### src/rtl/alu_sequencer.sv
// alu_sequencer
// Multi-cycle controller around a 4-entry register file and an N-bit ALU.
// Each instruction walks IDLE -> READ -> EXEC -> WB -> IDLE, so the block
// completes one instruction every four cycles.
//
// Ports:
//   clk, rst          rising-edge clock, synchronous active-high reset
//   instr_valid       instruction fields valid
//   instr_ready       sequencer is in IDLE and can accept an instruction
//   opcode, rd, rs,   instruction fields; they are sampled only on the
//   rt, imm           accept edge
//   busy              high in READ, EXEC and WB
//   done              one-cycle pulse while in WB
//   result, carry,    result of the last completed instruction, held
//   zero              until the next WB
//   dbg_addr/dbg_data combinational debug read port of the register file
module alu_sequencer #(
    parameter int Nsize = 8
) (
    input  logic             clk,
    input  logic             rst,
    input  logic             instr_valid,
    output logic             instr_ready,
    input  logic [2:0]       opcode,
    input  logic [1:0]       rd,
    input  logic [1:0]       rs,
    input  logic [1:0]       rt,
    input  logic [Nsize-1:0] imm,
    output logic             busy,
    output logic             done,
    output logic [Nsize-1:0] result,
    output logic             carry,
    output logic             zero,
    input  logic [1:0]       dbg_addr,
    output logic [Nsize-1:0] dbg_data
);

    localparam logic [2:0] OP_MOV = 3'b000;
    localparam logic [2:0] OP_NOT = 3'b001;
    localparam logic [2:0] OP_ADD = 3'b010;
    localparam logic [2:0] OP_SUB = 3'b011;
    localparam logic [2:0] OP_OR  = 3'b100;
    localparam logic [2:0] OP_AND = 3'b101;
    localparam logic [2:0] OP_SLT = 3'b110;
    localparam logic [2:0] OP_LI  = 3'b111;

    typedef enum logic [1:0] {
        IDLE = 2'd0,
        READ = 2'd1,
        EXEC = 2'd2,
        WB   = 2'd3
    } state_t;

    state_t           state_r;
    state_t           state_s;

    logic [2:0]       op_r;
    logic [1:0]       rd_r;
    logic [1:0]       rs_r;
    logic [1:0]       rt_r;
    logic [Nsize-1:0] imm_r;
    logic [Nsize-1:0] a_r;
    logic [Nsize-1:0] b_r;
    logic [Nsize-1:0] result_r;
    logic             carry_r;
    logic             zero_r;
    logic [Nsize-1:0] regs_r [0:3];
    logic [Nsize:0]   alu_s;

    // ALU slice: returns {carry, result}. Carry is only meaningful for ADD
    // and SUB; SUB carry=1 means no borrow.
    function automatic logic [Nsize:0] alu_calc(
        input logic [2:0]       op,
        input logic [Nsize-1:0] a,
        input logic [Nsize-1:0] b
    );
        logic [Nsize:0]   wide;
        logic [Nsize-1:0] diff;
        logic             ovf;
        logic             lt;
        wide = {(Nsize+1){1'b0}};
        diff = a - b;
        // Signed overflow of a-b: operands differ in sign and the
        // difference takes the sign of b.
        ovf  = (a[Nsize-1] ^ b[Nsize-1]) & (diff[Nsize-1] ^ a[Nsize-1]);
        lt   = diff[Nsize-1] ^ ovf;
        case (op)
            OP_MOV:  wide = {1'b0, a};
            OP_NOT:  wide = {1'b0, ~a};
            OP_ADD:  wide = {1'b0, a} + {1'b0, b};
            OP_SUB:  wide = {1'b0, a} + {1'b0, ~b} + {{Nsize{1'b0}}, 1'b1};
            OP_OR:   wide = {1'b0, a | b};
            OP_AND:  wide = {1'b0, a & b};
            OP_SLT:  wide = {{Nsize{1'b0}}, lt};
            OP_LI:   wide = {1'b0, a};
            default: wide = {(Nsize+1){1'b0}};
        endcase
        return wide;
    endfunction

    assign alu_s       = alu_calc(op_r, a_r, b_r);
    assign instr_ready = (state_r == IDLE);
    assign busy        = (state_r != IDLE);
    assign done        = (state_r == WB);
    assign result      = result_r;
    assign carry       = carry_r;
    assign zero        = zero_r;
    assign dbg_data    = regs_r[dbg_addr];

    // State register.
    always_ff @(posedge clk) begin
        if (rst) begin
            state_r <= IDLE;
        end else begin
            state_r <= state_s;
        end
    end

    // Next-state decode: fixed four-step sequence, IDLE waits for valid.
    always_comb begin
        state_s = state_r;
        case (state_r)
            IDLE: begin
                if (instr_valid) begin
                    state_s = READ;
                end else begin
                    state_s = IDLE;
                end
            end
            READ:    state_s = EXEC;
            EXEC:    state_s = WB;
            WB:      state_s = IDLE;
            default: state_s = IDLE;
        endcase
    end

    // Instruction register, operand latches and result/flag registers.
    always_ff @(posedge clk) begin
        if (rst) begin
            op_r     <= 3'b000;
            rd_r     <= 2'b00;
            rs_r     <= 2'b00;
            rt_r     <= 2'b00;
            imm_r    <= {Nsize{1'b0}};
            a_r      <= {Nsize{1'b0}};
            b_r      <= {Nsize{1'b0}};
            result_r <= {Nsize{1'b0}};
            carry_r  <= 1'b0;
            zero_r   <= 1'b0;
        end else begin
            case (state_r)
                IDLE: begin
                    if (instr_valid) begin
                        op_r  <= opcode;
                        rd_r  <= rd;
                        rs_r  <= rs;
                        rt_r  <= rt;
                        imm_r <= imm;
                    end
                end
                READ: begin
                    // Operands are read before the write-back of this
                    // instruction, so rd==rs/rt sees the old value.
                    a_r <= (op_r == OP_LI) ? imm_r : regs_r[rs_r];
                    b_r <= regs_r[rt_r];
                end
                EXEC: begin
                    // Loading here makes the outputs change on WB entry.
                    result_r <= alu_s[Nsize-1:0];
                    carry_r  <= alu_s[Nsize];
                    zero_r   <= (alu_s[Nsize-1:0] == {Nsize{1'b0}});
                end
                WB:      ;
                default: ;
            endcase
        end
    end

    // Register file: cleared on reset, written at the end of WB.
    always_ff @(posedge clk) begin
        if (rst) begin
            for (int i = 0; i < 4; i++) begin
                regs_r[i] <= {Nsize{1'b0}};
            end
        end else if (state_r == WB) begin
            regs_r[rd_r] <= result_r;
        end
    end

endmodule

### config.mk
export PLATFORM = asap7
export DESIGN_NAME = alu_sequencer
export DESIGN_NICKNAME = d
export VERILOG_FILES = /design/src/rtl/alu_sequencer.sv
export SDC_FILE = /design/constraint.sdc
export NUM_CORES = 1
export LEC_CHECK = 0
export BUFFER_PORTS_ARGS = -buffer_cell BUFx2_ASAP7_75t_R
export CORE_MARGIN = 1.2
export CORE_UTILIZATION = 25
export CORNER = BC
export DETAILED_ROUTE_END_ITERATION = 7
export GPL_TIMING_DRIVEN = 0
export PLACE_DENSITY = 0.5
export SLEW_MARGIN = 5
export SYNTH_ARGS = -nofsm -noshare
export SYNTH_HDL_FRONTEND = slang
export SYNTH_SLANG_ARGS = --single-unit
### constraint.sdc
# times in ps, capacitances in fF
create_clock -name clk -period 260 [get_ports clk]
set_input_delay 52 -clock clk [delete_from_list [all_inputs] [get_ports clk]]
set_output_delay 52 -clock clk [all_outputs]
set_load 2 [all_outputs]
==> reports/metrics.cfg, run 1 <==
[cells_and_area]
final_common_cell=BUFx2
drive_gt1_frac=0.421
num-nets-final=716
multiInputGateArea_um2=46.5
diodes=0
post-route-util=0.287
register_area_um2=23.1
area.growth.synth_to_final_pct=12.4
fillerInstances=1415
final_cell_mix=BUFx2 (84), OA211x2 (82), DFFHQNx1 (77)

[yosys]
avgSynthCellArea_um2=0.123
synth-seq-cells=79
synth_fp_nets=655
synth_top_area_cell=DFFHQNx1
async_flop_share=0
synth_area_leaders=DFFHQNx1 (30%), OA211x2 (12%), NAND2x1 (7.2%), OR3x1 (5.8%), AO21x1 (4.6%)
syn_inst=631
synthDominantCellAreaShare=0.297
synth-main-ff-cell=DFFHQNx1
yosysWarnings=1
synth_cell_types=38
ys_seq_area_frac=0.297
syn_area_um2=77.5

[cts]
cts-buffers-inserted=9
clock_path_buffers=2
root_buffer=BUFx4
cts_tree=built
hold_buffers=0
clk_pin_slew_ps=20
cts_max_level=3
numClockSinks=79
clock_latency_ps=49

[place]
gp_congestion=0.551
dp_hpwl_um=1610
io_buffers=40

[sta]
period_needed_ps=262
hold_slack_ps=21.3
fmax_mhz=3810
grt_setup_unrepaired=true
fin_skew_ps=3.73
hold_viol=0
fin_ws_ps=-2.45
drv_slew=0
setup-violations-final=1
tightestPinTransition_ps=65.6
maxSlewHeadroom=0.795
period_share=1.01

[hold_path]
min_path_type=in2reg

[global_route]
grt-ovfl-total=0
grt_pass1_vias=5347
grt_max_degree=13
grt_pass1_wl_um=3060
grt_usage=0.0609

[floorplan]
dieArea_um2=400
start_util=0.256
die_h_um=20.0
coreArea_um2=303
rows=64
die_x_um=20.0
io_pins=43

[setup_path]
cpMaxStageDelayCell=DFFHQNx2
path_max_fanout=3
critPathMaxStageDelay_ps=46
critPathRequiredTime_ps=300
path_cells=BUFx3 > NOR2x2 > FAx1 > MAJx2 > AND2x2 > OA21x2 > AO32x1 > AND5x1 > AND5x1 > AO33x2
worst_setup_path_end_kind=flop
worst-path-buf-inv=1
startpoint_type=flop
arrival_ps=302
critPathKind=reg2reg
critPathTopFamily=simple AND/OR/NAND/NOR gates
crit_top_cell=AND5x1

[detailed_routing]
wl_per_cell_um=2.47
first_pass_iters=4
wirelength_um=2030
vias=5889
ant_nets=0
drcViolationCount=0
drt_iter0_markers=127
vias_per_cell=7.15

[run]
drv_cap=0

[power]
leakage_nw=58.0
power_density_nw_per_um2=14600
ir_drop_uv=3400

[status]
violations=negative setup slack
status=finished, violations left

[logic make-up after synthesis]
kind of cell               after synthesis  synth area share
AOI/OAI and AO/OA                      217             0.335
adders and majority gates                7            0.0137
xor gates and xnor gates                15            0.0316
and+or+nand+nor                        191             0.219
DFF                                     79             0.297
buffers and inverters                  122             0.103
[cells in the mapped netlist, types with 6 or more instances]
master	n
DFFHQNx1	79
OAI21x1	30
OA211x2	82
BUFx6f	10
BUFx2	43
OR2x2	14
AO22x1	6
OAI22x1	8
OR3x1	51
AND2x2	22
AOI211x1	14
BUFx3	6
AND3x1	9
NOR2x1	23
XOR2x2	8
AO21x1	41
OA21x2	14
NAND2x1	64
INVx1	57
[routing by layer]
metal | up-vias | wire length [um] | track usage
M1 | 2329 | - | -
M6 | 0 | 0 | 0
M3 | 237 | 1020 | 0.126
M4 | 50 | 97 | 0.0103
M5 | 0 | 45 | 0.0144
M7 | - | 0 | 0
M2 | 3273 | 867 | 0.143
[worst paths after layout]
check	start	slack [ps]	to	cells after the start
worst max-delay path	a_r[0]	-2	zero	10
worst min-delay path	opcode[0]	21	op_r[0]	2
worst max register to register	a_r[0]	-2	zero	10
worst min register to register	regs_r[3][6]	36	regs_r[3][6]	1
[per-stage QoR]
stage          cells  setup WS [ps]  instance area (um^2)  power [W]  setup TNS, ps
6_report         824          -2.45                  87.1    0.00127          -2.45
5_1_grt          824          -6.55                  87.1    0.00131          -6.55
4_1_cts          823          -2.42                  87.0    0.00128          -2.42
3_5_place_dp     799          -30.9                  84.2   0.000933          -33.4
3_3_place_gp     799          -31.2                  84.2   0.000934          -36.1
2_1_floorplan    631          -3.17                  77.5   0.000870          -3.17
[registers in the layout, summed over array words and instances (netlist names), named ones only]
register / cells
regs_r: 32
a_r: 8
b_r: 8
imm_r: 8
result: 8
op_r: 3
rd_r: 2
rs_r: 2
rt_r: 2
state_r: 2
carry: 1
zero: 1
[where the power goes]
part	total (W)	internal, W	switching [W]
clock	0.000349	0.000185	0.000164
combinational	0.000411	0.000201	0.000210
sequential	0.000513	0.000493	0.0000198
[area by class of cell]
cell class,instances,share of cell area
sequential,79,0.265
clock buffer,14,0.0218
multi-input combinational,430,0.534
timing repair buffer,50,0.0435
inverter,62,0.0323
clock inverter,1,0.000837
buffer,60,0.0601
tap,128,0.0428
[timing repair]
action	4_1_cts	5_1_grt
setup endpoints to repair	2	1
gates cloned	0	0
gates resized for setup	4	1
setup buffers	9	1
pin swaps	6	4
No activity file was read; power rests on OpenSTA's default activity.
==> run 2: changes to the inputs <==
Settings changed: ABC_AREA set to 1.
==> reports/metrics.cfg, run 2 <==
[detailed_routing]
wl_m4_um=117
m2_length_um=868
first_pass_iters=3
wl_per_cell_um=2.17
ant_nets=0
vias_per_cell=6.79
wirelength_um=1870
drcViolationCount=0
drt_iter0_markers=80
wl_m3_um=850
vias=5845

[sta]
fin_ws_ps=16.0
grt_setup_unrepaired=false
period_needed_ps=244
hold_viol=0
fin_skew_ps=3.40
maxSlewHeadroom=0.793
setup-violations-final=0
drv_slew=0
tns_ps=0
tightestPinTransition_ps=66.3
hold_slack_ps=27.6
fmax_mhz=4100
period_share=0.938

[cts]
clock_latency_ps=49
hold_buffers=0
cts-buffers-inserted=9
clk_pin_slew_ps=20
cts_tree=built
cts_max_level=3
root_buffer=BUFx4
numClockSinks=79
clock_path_buffers=2
cts_resized=0

[yosys]
yosysWarnings=1
synth_top_area_cell=DFFHQNx1
synth_common_cells=INVx1 (94), AO21x1 (93), DFFHQNx1 (79)
synth-seq-cells=79
synth_fp_nets=700
synthDominantCellAreaShare=0.295
async_flop_share=0
syn_area_um2=78.2
synth-main-ff-cell=DFFHQNx1
synth_area_leaders=DFFHQNx1 (29%), AO21x1 (10%), OA21x2 (7.7%), NOR2x1 (7.2%), NAND2x1 (6.8%)
syn_inst=676
yosysMostFrequentCell=INVx1
synth_cell_types=29
ys_seq_area_frac=0.295
avgSynthCellArea_um2=0.116

[cells_and_area]
final_common_cell=INVx1
num-nets-final=752
post-route-util=0.285
final_cell_mix=INVx1 (94), AO21x1 (93), DFFHQNx1 (79)
diodes=0
drive_gt1_frac=0.276
area.growth.synth_to_final_pct=10.9
fillerInstances=1462
largest_reg_flops=32
regMostFlops=regs_r

[floorplan]
die_h_um=20.1
io_pins=43
coreArea_um2=304
die_x_um=20.1
start_util=0.257
dieArea_um2=403
rows=64

[place]
dp_hpwl_um=1540
io_buffers=39
place_ws_ps=4.36
gp_congestion=0.585

[setup_path]
worst_setup_path_end_kind=flop
critPathKind=reg2reg
startpoint_type=flop
arrival_ps=291
rr_startpoint=b_r[0]
crit_start=b_r[0]
critPathRequiredTime_ps=307
path_max_fanout=4

[power]
power_density_nw_per_um2=13300
pwr-share-comb=0.303
ir_drop_uv=4390
p_int_w=0.000755
switching_share=0.343
power.switching_w=0.000394
pwr-share-seq=0.428
clkPwrFrac=0.270
leakage_nw=54.9

[hold_path]
hold_path_startpoint=imm[3]
min_path_type=in2reg

[global_route]
grt_pass1_vias=5302
grt-ovfl-total=0
grt_usage=0.0564
grt_pass1_wl_um=2870
grt_max_degree=15

[status]
status=finished, final reports clean

[run]
drv_cap=0

==> run 2: changes by cell type after synthesis, moves of 17 or more <==
cell	previous run	this run
OR3x1	51	0
AO22x1	6	32
OA211x2	82	11
AO21x1	41	93
BUFx2	43	26
NOR2x1	23	64
AOI21x1	2	36
OA21x2	14	59
INVx1	57	94
==> run 2: kinds of logic after synthesis <==
group | share of synthesized area
AO/OA/AOI/OAI | 0.363
XOR/XNOR | 0.0246
adder cells (fa/ha/maj) | 0.00522
buffers and inverters | 0.0994
flip-flops | 0.295
AND/OR/NAND/NOR | 0.213
==> run 2: final cells by class <==
class	count	area (um^2)	share of cell area
clock inverters	5	0.481	0.00555
multi-input cells	459	47.4	0.547
clock buffers	11	1.27	0.0146
repair buffers	41	3.02	0.0348
flip-flops and latches	79	23.0	0.266
inverters	98	4.36	0.0503
well taps	128	3.73	0.0431
plain buffers	40	3.41	0.0394
==> run 2: path summary, 6_finish.rpt <==
kind | end | slack, ps | cells after the start
hold / removal | imm_r[3] | 28 | 3
setup reg to reg | zero | 16 | 12
setup / recovery | zero | 16 | 12
hold reg to reg | result[0] | 46 | 2
==> run 2: repair_timing <==
item,4_1_cts,5_1_grt
hold endpoints to repair,0,0
setup endpoints to repair,0,1
setup buffers,0,2
==> run 2: power groups by stage <==
stage	logic [W]	registers, W	clock network (W)
after global routing	0.000365	0.000492	0.000327
after CTS	0.000349	0.000491	0.000316
after floorplan	0.000302	0.000507	0
after global placement	0.000348	0.000509	0
after detailed placement	0.000348	0.000509	0
final	0.000348	0.000491	0.000310
==> run 2: layer usage <==
| layer | vias to the layer above | part of all wire | global-route usage |
|---|---|---|---|
| M1 | 2348 | - | - |
| M2 | 3245 | 0.47 | 0.143 |
| M3 | 225 | 0.46 | 0.107 |
| M4 | 27 | 0.063 | 0.0140 |
| M5 | 0 | 0.015 | 0.00995 |
| M6 | 0 | 0 | 0 |
| M7 | - | 0 | 0 |
==> run 2: metrics by stage <==
stage	total power (W)	instances	instance area, um^2
global placement	0.000857	843	84.8
detailed placement	0.000857	843	84.8
global route	0.00118	861	86.7
CTS	0.00116	859	86.5
finish	0.00115	861	86.7
floorplan	0.000809	676	78.2
==> run 2: worst max-delay path, stage by stage (launching register included) <==
cell and delay, ps:
DFFHQNx1 55, NOR2x1 27, FAx1 31, INVx1 12
NAND2x1 16, AND3x1 21, NOR2x1 10, NAND2x1 13
NOR2x1 11, NAND2x1 11, NOR3x1 14, NAND2x1 11
AOI21x1 7
==> run 3: changes to the inputs <==
--- a/config.mk
+++ b/config.mk
@@ -10,3 +10,3 @@
 export CORE_MARGIN = 1.2
-export CORE_UTILIZATION = 25
+export CORE_UTILIZATION = 55
 export CORNER = BC
@@ -14,3 +14,3 @@
 export GPL_TIMING_DRIVEN = 0
-export PLACE_DENSITY = 0.5
+export PLACE_DENSITY = 0.85
 export SLEW_MARGIN = 5
==> constraint.sdc (replaced) <==
# times in ps, capacitances in fF
create_clock -name clk -period 260 [get_ports clk]
set_input_delay 0 -clock clk [delete_from_list [all_inputs] [get_ports clk]]
set_output_delay 0 -clock clk [all_outputs]
set_load 2 [all_outputs]
==> reports/metrics.cfg, run 3 (synthesized netlist as in run 2, its figures left out) <==
[global_route]
grt-ovfl-total=0
grt_max_degree=14
grt_pass1_wl_um=2790
grt_usage=0.104
grt_pass1_vias=5709

[place]
io_buffers=39
dp.cells=801
gp_congestion=0.587
dp_hpwl_um=1350

[hold_path]
min_path_type=in2reg
hold_depth=5
min_to=rs_r[1]
hold_path_startpoint=rs[1]

[power]
power_density_nw_per_um2=14100
leakage_nw=57.6
ir_drop_uv=6450

[cells_and_area]
num-nets-final=795
final_cell_mix=BUFx2 (108), INVx1 (94), AO21x1 (93)
diodes=0
final_cells=862
largest_reg_flops=32
area.growth.synth_to_final_pct=14.2
post-route-util=0.647
drive_gt1_frac=0.316
regMostFlops=regs_r
fillerInstances=677
final_common_cell=BUFx2

[floorplan]
die_x_um=14.3
rows=43
io_pins=43
coreArea_um2=138
die_h_um=14.3
start_util=0.567
dieArea_um2=205

[setup_path]
rr_startpoint=b_r[0]
path_max_fanout=4
reg2reg_slack_ps=17
r2r_end=zero
critPathKind=reg2reg
critPathRequiredTime_ps=307
rr_worst_depth=12
arrival_ps=290
worst_setup_path_end_kind=flop
startpoint_type=flop

[cts]
cts_max_level=3
numClockSinks=79
clk_pin_slew_ps=18
root_buffer=BUFx4
cts-buffers-inserted=9
clock_latency_ps=49
cts_tree=built
clock_path_buffers=2

[sta]
tns_ps=0
hold_viol=0
fin_skew_ps=3.15
tightestPinTransition_ps=65.1
maxSlewHeadroom=0.796
period_needed_ps=243
drv_slew=0
period_share=0.934
grt_setup_unrepaired=false
fmax_mhz=4120
setup-violations-final=0

[detailed_routing]
ant_nets=0
vias_per_cell=7.15
first_pass_iters=4
wirelength_um=1730
drt_iter0_markers=98
vias=6162
wl_per_cell_um=2.01
drcViolationCount=0

[run]
drv_cap=0

[status]
status=finished, final reports clean

[run 3: layer usage]
layer,up-vias,wire length (um),track usage,share of wire
M5,0,23,0.0161,0.013
M4,30,206,0.0284,0.12
M7,-,0,0,0
M3,401,865,0.216,0.50
M6,0,0,0,0
M1,2435,-,-,-
M2,3296,638,0.242,0.37
[run 3: worst max-delay path: stages (launching register included)]
cell and delay (ps):
DFFHQNx1 54, NOR2x1 27, FAx1 30, INVx1 12, NAND2x1 17, AND3x1 22
NOR2x1 10, NAND2x1 13, NOR2x1 11, NAND2x1 12, NOR3x1 14, NAND2x1 11
AOI21x1 8
[run 3: per-stage QoR]
step / total power [W] / hold WS (ps) / setup WS (ps) / area [um^2]
floorplan: 0.000809 / 16.6 / 26.5 / 78.2
global route: 0.00128 / 0.972 / 7.70 / 89.2
CTS: 0.00125 / 0.000284 / 11.2 / 89.0
detailed placement: 0.000853 / 28.8 / 6.69 / 83.5
global placement: 0.000847 / 28.6 / 9.82 / 83.5
finish: 0.00126 / 2.28 / 17.1 / 89.2
[run 3: final cells by class]
cell class                 count  area [um^2]  share of cell area
sequential                    79         23.0               0.258
buffer                        40         3.41              0.0382
multi-input combinational    459         47.4               0.531
clock buffer                  14         2.26              0.0253
inverter                      98         4.36              0.0488
tap                           86         2.51              0.0281
clock inverter                 2        0.146             0.00163
timing repair buffer          84         6.15              0.0689
[run 3: repair_timing]
item / 4_1_cts / 5_1_grt
setup buffers: 0 / 2
hold buffers: 42 / 1
endpoints found under the hold margin: 23 / 1
setup endpoints to repair: 0 / 1
resized for setup: 0 / 0
[run 3: where the power goes]
group	leakage, nW	switching, W	total (W)	internal, W
sequential	12.9	0.0000142	0.000492	0.000478
clock	2.10	0.000167	0.000399	0.000233
combinational	42.5	0.000207	0.000365	0.000158
total	57.6	0.000388	0.00126	0.000868
[run 3: worst max path at each step]
stage	from	to	slack (ps)	cells after the start
2_1_floorplan	b_r[0]	zero	26	12
3_3_place_gp	b_r[0]	zero	10	12
3_5_place_dp	b_r[0]	zero	7	12
4_1_cts	b_r[0]	zero	11	12
5_1_grt	b_r[0]	zero	8	12
6_report	b_r[0]	zero	17	12
